<file path="config.mk">
export PLATFORM = ihp-sg13g2
export DESIGN_NAME = sobel_grad_stage
export DESIGN_NICKNAME = d
export VERILOG_FILES = /design/src/rtl/sobel_pkg.sv /design/src/rtl/sobel_line_buf.sv /design/src/rtl/sobel_grad_stage.sv
export SDC_FILE = /design/constraint.sdc
export NUM_CORES = 1
export LEC_CHECK = 0
export BUFFER_PORTS_ARGS = -buffer_cell sg13g2_buf_2
export CORE_MARGIN = 20
export CORE_UTILIZATION = 58
export CTS_BUF_LIST = sg13g2_buf_4
export CTS_CLUSTER_SIZE = 4
export DETAILED_ROUTE_END_ITERATION = 16
export PLACE_DENSITY = 0.77
export SYNTH_ARGS = -nofsm -noshare
export SYNTH_HDL_FRONTEND = slang
export SYNTH_HIERARCHICAL = 1
export SYNTH_SLANG_ARGS = --single-unit
</file>
<file path="constraint.sdc">
create_clock -name clk -period 3 [get_ports clk]
set_input_delay 0.45 -clock clk [delete_from_list [all_inputs] [get_ports clk]]
set_output_delay 0.45 -clock clk [all_outputs]
set_load 0.1 [all_outputs]
</file>
<file path="src/rtl/sobel_pkg.sv">
// Shared constants and types for the Sobel gradient stage.
package sobel_pkg;

    localparam int              PIX_W   = 8;
    localparam int              GRAD_W  = 11;
    localparam logic [PIX_W-1:0] SAT_MAX = 8'd255;

    typedef logic signed [GRAD_W-1:0] grad_t;

    // Row slots inside a window column: top = r-2, mid = r-1, bottom = r.
    localparam int W_TOP = 0;
    localparam int W_MID = 1;
    localparam int W_BOT = 2;

endpackage

</file>
<file path="src/rtl/sobel_line_buf.sv">
// Two cascaded line RAMs: buffer 0 holds the previous line, buffer 1 the one before.
module sobel_line_buf #(
    parameter int DEPTH = 64,
    parameter int PIX_W = 8,
    parameter int AW    = (DEPTH > 1) ? $clog2(DEPTH) : 1
) (
    input  logic             clk,
    input  logic             rst_n,
    input  logic             we_i,
    input  logic [AW-1:0]    addr_i,
    input  logic [PIX_W-1:0] din_i,
    output logic [PIX_W-1:0] row1_o,
    output logic [PIX_W-1:0] row2_o
);

    logic [PIX_W-1:0] mem0 [DEPTH];
    logic [PIX_W-1:0] mem1 [DEPTH];
    logic [PIX_W-1:0] rd0_q;
    logic [PIX_W-1:0] rd1_q;

    // Read-before-write: the old line-0 entry ages into line 1 at the same index.
    always_ff @(posedge clk) begin
        if (we_i) begin
            mem0[addr_i] <= din_i;
            mem1[addr_i] <= mem0[addr_i];
        end
    end

    always_ff @(posedge clk or negedge rst_n) begin
        if (!rst_n) begin
            rd0_q <= '0;
            rd1_q <= '0;
        end else if (we_i) begin
            rd0_q <= mem0[addr_i];
            rd1_q <= mem1[addr_i];
        end
    end

    assign row1_o = rd0_q;
    assign row2_o = rd1_q;

endmodule

</file>
<file path="src/rtl/sobel_grad_stage.sv">
// Streaming 3x3 Sobel stage: raster pixels in, saturated |Gx|/|Gy| operands out.
module sobel_grad_stage #(
    parameter int IMG_W = 64,
    parameter int IMG_H = 64,
    parameter int PIX_W = 8
) (
    input  logic             clk,
    input  logic             rst_n,
    input  logic             in_valid,
    output logic             in_ready,
    input  logic [PIX_W-1:0] in_pix,
    input  logic             in_sof,
    output logic             out_valid,
    input  logic             out_ready,
    output logic [PIX_W-1:0] out_gx_abs,
    output logic [PIX_W-1:0] out_gy_abs,
    output logic             out_eol,
    output logic             out_eof
);

    import sobel_pkg::*;

    localparam int CW = (IMG_W > 1) ? $clog2(IMG_W) : 1;
    localparam int RW = (IMG_H > 1) ? $clog2(IMG_H) : 1;
    localparam logic [CW-1:0] COL_LAST = CW'(IMG_W - 1);
    localparam logic [RW-1:0] ROW_LAST = RW'(IMG_H - 1);

    function automatic grad_t ext(input logic [PIX_W-1:0] p);
        return grad_t'({{(GRAD_W-PIX_W){1'b0}}, p});
    endfunction

    function automatic logic [PIX_W-1:0] abs_sat(input grad_t g);
        grad_t a;
        a = g[GRAD_W-1] ? -g : g;
        if (a > grad_t'(SAT_MAX))
            return SAT_MAX;
        return a[PIX_W-1:0];
    endfunction

    logic             en;
    logic             acc;
    logic [CW-1:0]    col_q, col_d, c_cur;
    logic [RW-1:0]    row_q, row_d, r_cur;
    logic             win_ok;
    logic [PIX_W-1:0] lb_mid, lb_top;

    logic [PIX_W-1:0] pix_q;
    logic [PIX_W-1:0] win_a_q [3];
    logic [PIX_W-1:0] win_b_q [3];
    logic [PIX_W-1:0] win_c   [3];
    logic             vld1_q, eol1_q, eof1_q;

    logic             out_valid_q;
    logic [PIX_W-1:0] gx_q, gy_q;
    logic             eol_q, eof_q;
    grad_t            gx, gy;

    assign en       = out_ready | ~out_valid_q;
    assign in_ready = en;
    assign acc      = in_valid & en;

    // in_sof forces the accepted pixel to the frame origin.
    always_comb begin
        c_cur  = in_sof ? '0 : col_q;
        r_cur  = in_sof ? '0 : row_q;
        col_d  = col_q;
        row_d  = row_q;
        win_ok = (c_cur >= CW'(2)) && (r_cur >= RW'(2));
        if (acc) begin
            if (c_cur == COL_LAST) begin
                col_d = '0;
                row_d = (r_cur == ROW_LAST) ? '0 : r_cur + RW'(1);
            end else begin
                col_d = c_cur + CW'(1);
                row_d = r_cur;
            end
        end
    end

    sobel_line_buf #(
        .DEPTH (IMG_W),
        .PIX_W (PIX_W),
        .AW    (CW)
    ) u_line_buf (
        .clk    (clk),
        .rst_n  (rst_n),
        .we_i   (acc),
        .addr_i (c_cur),
        .din_i  (in_pix),
        .row1_o (lb_mid),
        .row2_o (lb_top)
    );

    // S1: counters, window shift; column c is the line-buffer read data plus pix_q.
    always_ff @(posedge clk or negedge rst_n) begin
        if (!rst_n) begin
            col_q   <= '0;
            row_q   <= '0;
            pix_q   <= '0;
            vld1_q  <= 1'b0;
            eol1_q  <= 1'b0;
            eof1_q  <= 1'b0;
            for (int i = 0; i < 3; i++) begin
                win_a_q[i] <= '0;
                win_b_q[i] <= '0;
            end
        end else begin
            col_q <= col_d;
            row_q <= row_d;
            if (en)
                vld1_q <= acc & win_ok;
            if (acc) begin
                pix_q          <= in_pix;
                win_a_q        <= win_b_q;
                win_b_q[W_TOP] <= lb_top;
                win_b_q[W_MID] <= lb_mid;
                win_b_q[W_BOT] <= pix_q;
                eol1_q         <= (c_cur == COL_LAST);
                eof1_q         <= (c_cur == COL_LAST) && (r_cur == ROW_LAST);
            end
        end
    end

    always_comb begin
        win_c[W_TOP] = lb_top;
        win_c[W_MID] = lb_mid;
        win_c[W_BOT] = pix_q;
        gx = (ext(win_c[W_TOP]) + (ext(win_c[W_MID]) <<< 1) + ext(win_c[W_BOT]))
           - (ext(win_a_q[W_TOP]) + (ext(win_a_q[W_MID]) <<< 1) + ext(win_a_q[W_BOT]));
        gy = (ext(win_a_q[W_BOT]) + (ext(win_b_q[W_BOT]) <<< 1) + ext(win_c[W_BOT]))
           - (ext(win_a_q[W_TOP]) + (ext(win_b_q[W_TOP]) <<< 1) + ext(win_c[W_TOP]));
    end

    // S2: abs/saturate into the output register; held while stalled.
    always_ff @(posedge clk or negedge rst_n) begin
        if (!rst_n) begin
            out_valid_q <= 1'b0;
            gx_q        <= '0;
            gy_q        <= '0;
            eol_q       <= 1'b0;
            eof_q       <= 1'b0;
        end else if (en) begin
            out_valid_q <= vld1_q;
            if (vld1_q) begin
                gx_q  <= abs_sat(gx);
                gy_q  <= abs_sat(gy);
                eol_q <= eol1_q;
                eof_q <= eof1_q;
            end
        end
    end

    assign out_valid  = out_valid_q;
    assign out_gx_abs = gx_q;
    assign out_gy_abs = gy_q;
    assign out_eol    = eol_q;
    assign out_eof    = eof_q;

endmodule

</file>
==> out/results.tsv, run 1 <==
metric	value	unit
1st-pass router iterations	5	
post-DR vias/cell	6.45	
DR WL/cell	34.0	µm
mean area per synthesized cell	20.4	µm²
clock skew	0.0615	ns
Worst-path clk slew	0.04	ns
total gr overflow	0	
first-pass GRT wire length	345000	µm
Least-Margin Pin Slew	0.625	ns
Post-Route WL	236000	µm
largest cells by area after synthesis	dfrbpq_1 (52%), mux2_1 (14%), a21oi_1 (3.7%)	
boundary pin count	33	
die area	0.218	mm²
largest net degree at the start of global routing	17	
top-count cell post-synth	dfrbpq_1	
area of the multi-input gates	0.0417	mm²
number of global-route vias before repair	44500	
root buffer cell	buf_4	
H-tree depth	6	
Worst Setup End Kind	register	
Seq pwr share	50.6	%
largest area contributor in the netlist	dfrbpq_1	
Final Util	66.0	%
violated checks	fanout limit	
Sw Pwr	11.7	mW
CP arrival	3.38	ns
row count	112	
Startpoint Class	register	
core area	0.180	mm²
Final Max Slew Viols	0	
Placer Congestion	0.530	
# port buffers	32	
final worst slack	0.147	ns
final setup fails	0	
share of cells above drive strength 1	11.2	%
Post-Place Cell Area	0.113	mm²
Synthesis Warnings	4	
Yosys reg bits	1130	
sequential share of the synthesized area	52.4	%
Syn Inst Count	5187	
Total Nets Final	6912	
Final Hold Slack	0.122	ns
Fmax achieved	350	MHz
DRC Markers	0	
Final Power	43.4	mW
worst rel slew slack	75.1	%
later-pin clock latency in the skew report	0.68	ns
status	complete, but fails checks	
dpl ws	-0.118	ns
Logic pwr share	28.7	%
die width	467	µm
1st-iter DRT viols	2913	
Leakage Power	4550	nW
Switching Fraction	26.9	%
antenna viol nets, final	0	
power density over the cells	365	mW/mm²
Ant. Diodes	0	
total CTS buffers	364	
Final Hold Fails	0	
fin crit period	2.85	ns
antenna violations before repair	2	
GRT Total Usage	13.7	%
TritonCTS clock tree	built	
P_int	31.8	mW
Required @ worst endpoint	3.53	ns
register area	0.0554	mm²
final instance area	0.119	mm²
share of the synthesized area in the top cell type	52.4	%
layout overhead on the synthesized area	12.8	%
Commonest cells post-synth	dfrbpq_1 (1130), mux2_1 (817), nor2_1 (502)	
Peak supply drop	48.0	mV
Worst Hold Class	in2reg	
clock share of power	20.6	%
Syn Std Cell Area	0.106	mm²
Synth cell types	42	
fillers	8316	
die height	467	µm
crit path max fanout	6	
crit path kind	reg2reg	
Post-synth top flop	dfrbpq_1	
CTS Sinks	1130	
HPWL Detailed	179000	µm
DR vias	44700	
# Taps	0	
initial core utilization	58.5	%
Period Utilization, post-route	95.1	%
max-fanout violation count	1	
Clock Tree Buf Depth	4	
max-cap violations	0	
## routing by layer
layer	part of all wire (%)	track usage [%]	routed length [µm]
Metal2	48	32.1	112000
Metal3	45	22.4	106000
Metal4	7.1	1.00	16700
Metal5	0.41	0.132	970
## timing repair
| item | in CTS | in global routing |
|---|---|---|
| hold endpoints to repair | 0 | 14 |
| setup buffers | 5 | 40 |
| cloned | 0 | 0 |
| endpoints found under the setup margin | 10 | 16 |
| pin swaps | 2 | 23 |
| hold buffers | 0 | 6 |
| resized for setup | 0 | 7 |
## cell families (layout without fill, tap and decap cells)
kind of cell / count (synthesis) / after routing / share of synthesized area [%]
compound gates: 1157 / 1157 / 11.2
xor+xnor: 141 / 141 / 1.94
buf+inv: 667 / 1393 / 8.16
flops: 1130 / 1130 / 52.4
mux: 899 / 899 / 17.0
other cells: 1 / 1024 / 0.00687
simple gates: 1192 / 1192 / 9.31
## power groups by stage
stage / registers (mW) / clock network [mW] / logic (mW)
2_1_floorplan: 21.9 / 0 / 9.69
3_3_place_gp: 22.2 / 0 / 11.3
3_5_place_dp: 22.2 / 0 / 11.6
4_1_cts: 22.0 / 8.84 / 11.7
5_1_grt: 22.1 / 9.57 / 13.6
6_report: 22.0 / 8.97 / 12.5
## per-stage QoR
stage / std cells / TNS (ns)
3_5_place_dp: 6482 / -4.42
3_3_place_gp: 6481 / -4.89
2_1_floorplan: 6210 / 0
6_report: 6936 / 0
5_1_grt: 6936 / -0.524
4_1_cts: 6890 / 0
## worst paths after layout
kind,start,endpoint,slack (ns),depth (start not counted)
setup / recovery,win_a_q[2],out_gy_abs[2],0.15,19
hold / removal,in_pix[4],u_line_buf/mem0[62][4],0.12,2
setup reg to reg,win_a_q[2],out_gy_abs[2],0.15,19
hold reg to reg,u_line_buf/mem1[11][3],u_line_buf/mem1[11][3],0.29,2
max in group asynchronous,rst_n,u_line_buf/row1_o[7],1.83,5
min in group asynchronous,rst_n,win_a_q[17],0.44,2
## placed cells by master, fill, tap and decap left out, drive strengths merged
master       instances
a21oi              459
nor4                12
and2                70
inv                 94
nand3b              16
and4                17
nand4               28
nor2               508
dfrbpq            1130
tiehi             1024
a221oi             113
nor3                47
xnor2              115
nand3               67
o21ai              313
xor2                26
or3                  7
a21o                46
and3                15
nand2              263
or2                 39
dlygate4sd3          6
nand2b              38
nor2b               60
a22oi              226
mux2               817
mux4                82
buf               1293
or4                  5
## cell type report
| class | count | area share (%) |
|---|---|---|
| inverters | 92 | 0.437 |
| clock buffers | 401 | 4.88 |
| multi-input cells | 3389 | 35.0 |
| tie cells | 1024 | 6.24 |
| repair buffers | 898 | 7.00 |
| clock inverters | 2 | 0.00914 |
| flip-flops and latches | 1130 | 46.5 |
## flip-flops by register name (all words and copies together), names as in the netlist
name               count
u_line_buf/mem0      512
u_line_buf/mem1      512
win_a_q               24
win_b_q               24
out_gx_abs             8
out_gy_abs             8
pix_q                  8
u_line_buf/row1_o      8
u_line_buf/row2_o      8
col_q                  6
row_q                  6
eof1_q                 1
eol1_q                 1
out_eof                1
out_eol                1
out_valid              1
vld1_q                 1
## worst max-delay path: stages, from the launching register on
cell	delay [ns]
dfrbpq_1	0.24
xor2_1	0.22
xnor2_1	0.17
xnor2_1	0.16
buf_2	0.12
mux2_1	0.16
nor4_2	0.09
buf_2	0.13
or2_1	0.08
a21oi_1	0.03
or4_1	0.29
buf_1	0.13
and2_1	0.09
a221oi_1	0.21
o21ai_1	0.13
o21ai_1	0.12
o21ai_1	0.09
buf_2	0.12
nor3_1	0.11
a21oi_1	0.05
No activity file was read; power rests on OpenSTA's default activity.
==> run 2, diff against run 1 <==
- SYNTH_HIERARCHICAL: 1 -> not set
==> run 2 against run 1 <==
The flow still finishes with violations (fanout limit). Hold slack lost 0.0077 ns. Routed wire length decreased by 7.1%. Clock-buffer cell count unchanged. Via count increased by 0.69%. Highest routed layer unchanged.
==> out/results.tsv, run 2 <==
metric	value	unit	change
status	complete, but fails checks		
violated checks	fanout limit		
1st-iter DRT viols	3255		+12%
hold endpoint	out_valid		
Yosys reg bits	1130		unchanged
Clock Tree Buf Depth	4		unchanged
cell count after placement	6604		+1.9%
root buffer cell	buf_4		
Startpoint Class	register		
share of the synthesized area in the top cell type	54.8	%	+2.4 points
Worst-path clk slew	0.03	ns	about the same
Reg-to-Reg Start	col_q[0]		
total CTS buffers	365		+0.27%
Worst Setup End Kind	register		
most frequent cells in the layout	dfrbpq_1 (1123), tiehi (1024), mux2_1 (741)		
area of the multi-input gates	0.0402	mm²	-3.5%
Post-Place Cell Area	0.111	mm²	-1.9%
Commonest cells post-synth	dfrbpq_1 (1130), mux2_1 (741), buf_1 (610)		
Final Max Slew Viols	0		unchanged
Hold Startpoint	out_ready		
worst rel slew slack	78.0	%	+2.9 points
first-pass GRT wire length	328000	µm	-4.9%
final setup fails	0		unchanged
R2R setup slack	0.11	ns	-0.03 ns
number of global-route vias before repair	44500		+0.052%
Crit path largest cell delay	0.38	ns	+0.09 ns
later-pin clock latency in the skew report	0.67	ns	about the same
Syn Inst Count	5391		+3.9%
DR WL/cell	30.9	µm	-9.0%
H-tree depth	6		unchanged
Final Util	68.2	%	+2.2 points
fillers	7752		-6.8%
# port buffers	32		unchanged
final instance area	0.117	mm²	-1.6%
max-cap violations	0		unchanged
boundary pin count	33		unchanged
initial core utilization	58.8	%	+0.24 points
Ant. Diodes	0		unchanged
crit path kind	reg2reg		
Post-synth top flop	dfrbpq_1		
commonest non-fill, non-tap cell in the layout	dfrbpq_1		
sequential share of the synthesized area	54.8	%	+2.4 points
die area	0.209	mm²	-4.0%
Detail Route Metal4 WL	13300	µm	-20%
Period Utilization, post-route	96.2	%	+1.1 points
largest area contributor in the netlist	dfrbpq_1		
largest registers	u_line_buf.mem0: 512 flops, u_line_buf.mem1: 512 flops		
reg2reg end	u_line_buf.mem1[17][4]		
post-DR vias/cell	6.36		-1.3%
max-fanout violation count	1		unchanged
Worst Hold Class	in2reg		
row count	109		-2.7%
largest net degree at the start of global routing	17		unchanged
worst hold stages	3		+1
cells along the critical path	inv_2 -> nor2_2 -> buf_8 -> buf_4 -> buf_2 -> buf_1 -> a221oi_1 -> o21ai_1 -> a22oi_1 -> and4_1 -> buf_8 -> buf_1 -> o21ai_1		
layout overhead on the synthesized area	16.1	%	
1st-pass router iterations	5		unchanged
Total Neg Setup Slack	0	ns	unchanged
CP arrival	3.39	ns	about the same
Required @ worst endpoint	3.50	ns	-0.03 ns
antenna violations before repair	1		-1
die width	457	µm	-2.0%
top-count cell post-synth	dfrbpq_1		
fin crit period	2.89	ns	+0.0328 ns
Peak supply drop	37.6	mV	-22%
Least-Margin Pin Slew	0.552	ns	-0.0730 ns
Synth cell types	37		-12%
HPWL Detailed	167000	µm	-7.0%
dpl ws	-0.376	ns	-0.258 ns
mean area per synthesized cell	18.7	µm²	-8.0%
Syn Std Cell Area	0.101	mm²	-4.4%
total gr overflow	0		unchanged
Final Hold Fails	0		unchanged
Fmax achieved	347	MHz	-1.1%
register area	0.0554	mm²	about the same
Finished Layout Cells	7079		+2.1%
clock skew	0.0429	ns	-0.0186 ns
DR vias	45000		+0.69%
die height	457	µm	-2.0%
DR top layer	Metal5		
Leakage Power	4110	nW	-9.7%
DRC Markers	0		unchanged
CTS Sinks	1130		unchanged
# Taps	0		unchanged
unrepaired setup endpoints after global routing	yes		
share of cells above drive strength 1	9.46	%	-1.8 points
Total Nets Final	7054		+2.1%
Synthesis Warnings	1		-3
Post-Route WL	219000	µm	-7.1%
final worst slack	0.114	ns	-0.0328 ns
antenna viol nets, final	0		unchanged
Routed Metal3 length	96400	µm	-8.8%
GRT Total Usage	13.2	%	-0.44 points
core area	0.172	mm²	-4.8%
WL Metal2	109000	µm	-3.3%
power density over the cells	418	mW/mm²	+15%
TritonCTS clock tree	built		
Slowest cell on crit path	dfrbpq_1		
largest cells by area after synthesis	dfrbpq_1 (55%), mux2_1 (13%), o21ai_1 (5.1%)		
crit path max fanout	8		+2
Placer Congestion	0.496		-6.4%
R2R cell count	13		-6
run 2: cell count changes in the layout (fill, tap and decap cells not counted), moves of 29 or more:
cell / before / now
nand2_1: 254 / 577
o21ai_1: 313 / 565
nor2_1: 502 / 308
a221oi_1: 113 / 301
a21oi_1: 433 / 321
buf_1: 574 / 686
a22oi_1: 226 / 143
mux4_1: 82 / 2
mux2_1: 817 / 741
and2_1: 70 / 139
buf_2: 209 / 159
nor2b_1: 57 / 28
run 2: how the worst max path moves through the flow:
| stage | cells past startpoint | from | to | slack, ns |
|---|---|---|---|---|
| 4_1_cts | 18 | win_a_q[18] | out_gx_abs[3] | 0.03 |
| 5_1_grt | 19 | win_a_q[9] | out_gx_abs[2] | -0.09 |
| 3_3_place_gp | 12 | col_q[0] | u_line_buf.mem1[22][4] | -0.34 |
| 3_5_place_dp | 12 | col_q[0] | u_line_buf.mem1[22][4] | -0.38 |
| 6_report | 13 | col_q[0] | u_line_buf.mem1[17][4] | 0.11 |
| 2_1_floorplan | 20 | win_a_q[18] | out_gx_abs[3] | 0.19 |
run 2: through the flow:
stage                     total power [mW]  hold slack [ns]
after floorplan                       35.9            0.260
after global placement                38.8            0.269
after detailed placement              39.2            0.274
after CTS                             47.9          0.00400
after global routing                  51.4          0.00251
final                                 49.1            0.114
run 2: logic make-up (layout without fill, tap and decap cells):
group | after synthesis | in the layout | synth area share (%)
buffers and inverters | 732 | 1397 | 5.43
muxes | 743 | 743 | 13.4
and+or+nand+nor | 1295 | 1295 | 10.3
DFF | 1130 | 1130 | 54.8
other | 1 | 1024 | 0.00718
AOI/OAI and AO/OA | 1355 | 1355 | 14.1
xor gates and xnor gates | 135 | 135 | 1.94
run 2: final cells by class:
type | instances | share of cell area [%]
clock buffer | 401 | 4.96
tie | 1024 | 6.34
timing repair buffer | 933 | 6.90
sequential | 1130 | 47.2
clock inverter | 4 | 0.0217
multi-input combinational | 3528 | 34.3
inverter | 59 | 0.275
run 2: critical path: cells and delay by family (launching register included):
kind / cells / cell delay [ns]
DFF: 1 / 0.38
AOI/OAI and AO/OA: 4 / 0.76
buffers and inverters: 7 / 1.20
and+or+nand+nor: 2 / 0.39
run 2: power by group:
group / internal (mW) / total, mW / switching, mW
Clock: 4.87 / 8.92 / 4.04
Combinational: 7.27 / 17.3 / 10.0
Sequential: 22.2 / 22.9 / 0.677
run 2: timing repair:
| item | 4_1_cts | 5_1_grt |
|---|---|---|
| endpoints found under the hold margin | 4 | 18 |
| pin swaps | 2 | 41 |
| hold buffers | 2 | 5 |
| setup endpoints to repair | 540 | 272 |
| setup buffers | 4 | 59 |
| gates resized for setup | 4 | 17 |
run 2: routing by layer:
layer	vias up	global-route usage, %
Metal1	22200	-
Metal2	21000	32.1
Metal3	1735	21.2
Metal4	38	0.596
Metal5	-	0.0646
==> run 3, diff against run 2 <==
- ABC_AREA: not set -> 1
- PLACE_DENSITY: 0.77 -> 0.78
==> run 3 against run 2 <==
The run still ends with fanout limit unresolved. Clock-buffer cell count unchanged. Die area down 4.0%. Clock skew down 0.012 ns. Routed wire length up 2.9%. Largest cell class unchanged.
==> out/results.tsv, run 3 <==
metric	value	unit	change
Peak supply drop	27.9	mV	-26%
sequential share of the synthesized area	57.3	%	+2.5 points
DR WL/cell	29.3	µm	-5.3%
status	complete, but fails checks		
share of cells above drive strength 1	10.3	%	+0.83 points
first-pass GRT wire length	337000	µm	+2.6%
# Taps	0		unchanged
Final Hold Slack	0.105	ns	-0.00932 ns
Reg-to-Reg Start	col_q[2]		
# port buffers	32		unchanged
total CTS buffers	364		-0.27%
reg2reg end	u_line_buf.mem1[27][6]		
unrepaired setup endpoints after global routing	no		
Worst-path clk slew	0.04	ns	about the same
power density over the cells	399	mW/mm²	-4.7%
CP Capture Point	u_line_buf.mem1[27][6]		
Syn Std Cell Area	0.0966	mm²	-4.4%
row count	107		-1.8%
boundary pin count	33		unchanged
Total Neg Setup Slack	0	ns	unchanged
antenna violations before repair	1		unchanged
share of the synthesized area in the top cell type	57.3	%	+2.5 points
Final Hold Fails	0		unchanged
crit path max fanout	8		unchanged
CP arrival	3.36	ns	-0.03 ns
Clock Tree Buf Depth	4		unchanged
final setup fails	0		unchanged
fin crit period	2.85	ns	-0.0317 ns
worst rel slew slack	76.1	%	-1.8 points
Synth cell types	36		-2.7%
Least-Margin Pin Slew	0.598	ns	+0.0459 ns
largest area contributor in the netlist	dfrbpq_1		
HPWL Detailed	170000	µm	+2.0%
max-cap violations	0		unchanged
top-count cell post-synth	dfrbpq_1		
root buffer cell	buf_4		
Period Utilization, post-route	95.1	%	-1.1 points
initial core utilization	58.6	%	-0.18 points
H-tree depth	6		unchanged
total gr overflow	0		unchanged
Required @ worst endpoint	3.50	ns	about the same
fillers	7745		-0.090%
largest registers	u_line_buf.mem0: 512 flops, u_line_buf.mem1: 512 flops		
violated checks	fanout limit		
DRC Markers	0		unchanged
Post-synth top flop	dfrbpq_1		
antenna viol nets, final	0		unchanged
Syn Inst Count	5878		+9.0%
later-pin clock latency in the skew report	0.65	ns	-0.02 ns
GRT Total Usage	14.1	%	+0.87 points
commonest non-fill, non-tap cell in the layout	dfrbpq_1		
Yosys reg bits	1130		unchanged
Fmax achieved	350	MHz	+1.1%
die height	448	µm	-2.0%
crit path kind	reg2reg		
Total Nets Final	7666		+8.7%
Placer Congestion	0.496		about the same
crit path from	col_q[2]		
mean area per synthesized cell	16.4	µm²	-12%
Worst Hold Class	in2reg		
largest net degree at the start of global routing	17		unchanged
Final Max Slew Viols	0		unchanged
post-DR vias/cell	6.16		-3.2%
Synthesis Warnings	1		unchanged
Final Power	45.6	mW	-7.0%
layout overhead on the synthesized area	18.5	%	
Commonest cells post-synth	dfrbpq_1 (1130), nor2_1 (1105), a21oi_1 (1001)		
R2R cell count	16		+3
largest cells by area after synthesis	dfrbpq_1 (57%), a21oi_1 (9.4%), nor2_1 (8.3%)		
Startpoint Class	register		
CTS Sinks	1130		unchanged
1st-pass router iterations	5		unchanged
core area	0.165	mm²	-4.1%
R2R setup slack	0.15	ns	+0.03 ns
Leakage Power	3770	nW	-8.2%
Worst Setup End Kind	register		
most frequent cells in the layout	dfrbpq_1 (1129), nor2_1 (1101), tiehi (1024)		
1st-iter DRT viols	3555		+9.2%
TritonCTS clock tree	built		
die width	448	µm	-2.0%
max-fanout violation count	2		+1
die area	0.201	mm²	-4.0%
DR vias	47400		+5.2%
Post-Route WL	225000	µm	+2.9%
clock skew	0.0304	ns	-0.0125 ns
number of global-route vias before repair	46400		+4.2%
Hold Startpoint	in_pix[7]		
[run 3: worst min path at each step]
stage                                  end  slack, ns  cells after the start
finish              u_line_buf.mem0[33][7]       0.10                      3
global route        u_line_buf.mem0[33][7]      0.008                      3
CTS                              out_valid      0.002                      3
detailed placement  u_line_buf.mem0[58][1]       0.28                      2
global placement    u_line_buf.mem0[26][2]       0.28                      2
floorplan                       win_b_q[8]       0.27                      2
[run 3: cell type report]
cell class              instances  area, µm²  share of cell area [%]
diodes                          1       5.44                 0.00476
clock buffers                 401       5820                    5.09
clock inverters                 2       10.9                 0.00952
inverters                     183       1010                   0.885
multi-input cells            3980      35700                    31.2
flip-flops and latches       1130      55400                    48.4
tie cells                    1024       7430                    6.50
repair buffers                970       9110                    7.96
[run 3: per-stage QoR]
stage	worst slack, ns	utilization (%)	instance area, µm²	instances
CTS	0.00887	69.3	114000	7682
detailed placement	-0.188	65.7	108000	7273
global placement	-0.145	65.7	108000	7273
global route	0.0126	69.4	114000	7690
finish	0.146	69.4	114000	7691
floorplan	0.713	-	104000	6901
[run 3: power breakdown]
group,internal [mW],switching [mW]
Combinational,5.34,8.12
Sequential,22.6,0.666
Clock,4.87,4.07
Total,32.8,12.9
[run 3: layer usage]
metal / global-route usage, % / vias to the layer above / routed length [µm]
Metal5: 0 / - / 549
Metal2: 33.3 / 22100 / 109000
Metal1: - / 23400 / -
Metal4: 0.945 / 80 / 14100
Metal3: 23.2 / 1803 / 102000
[run 3: what timing repair did]
item	4_1_cts	5_1_grt
setup endpoints to repair	2	164
hold endpoints to repair	16	9
setup buffers	0	5
pin swaps	2	6
cloned	0	0
resized for setup	1	9
hold buffers	6	3
[run 3: cells by family (layout without fill, tap and decap cells)]
logic type,Yosys count,count (layout),share of synthesized area (%)
AOI/OAI and AO/OA,1959,1959,19.5
DFF,1130,1130,57.3
other,1,1025,0.00752
xor gates and xnor gates,127,127,1.91
muxes,27,27,0.507
and+or+nand+nor,1867,1867,15.0
buffers and inverters,767,1556,5.78
[run 3: worst max-delay path, cell delays in order (launching register included)]
cell and delay (ns):
dfrbpq_1 0.29, inv_1 0.14, nor2_2 0.13, nor2_2 0.10, buf_4 0.15, buf_2 0.15
buf_1 0.16, a22oi_1 0.16, nand2b_1 0.11, o21ai_1 0.05, o21ai_1 0.33, nand4_1 0.34
nor2_2 0.13, buf_2 0.15, buf_2 0.13, buf_8 0.10, a21oi_1 0.06
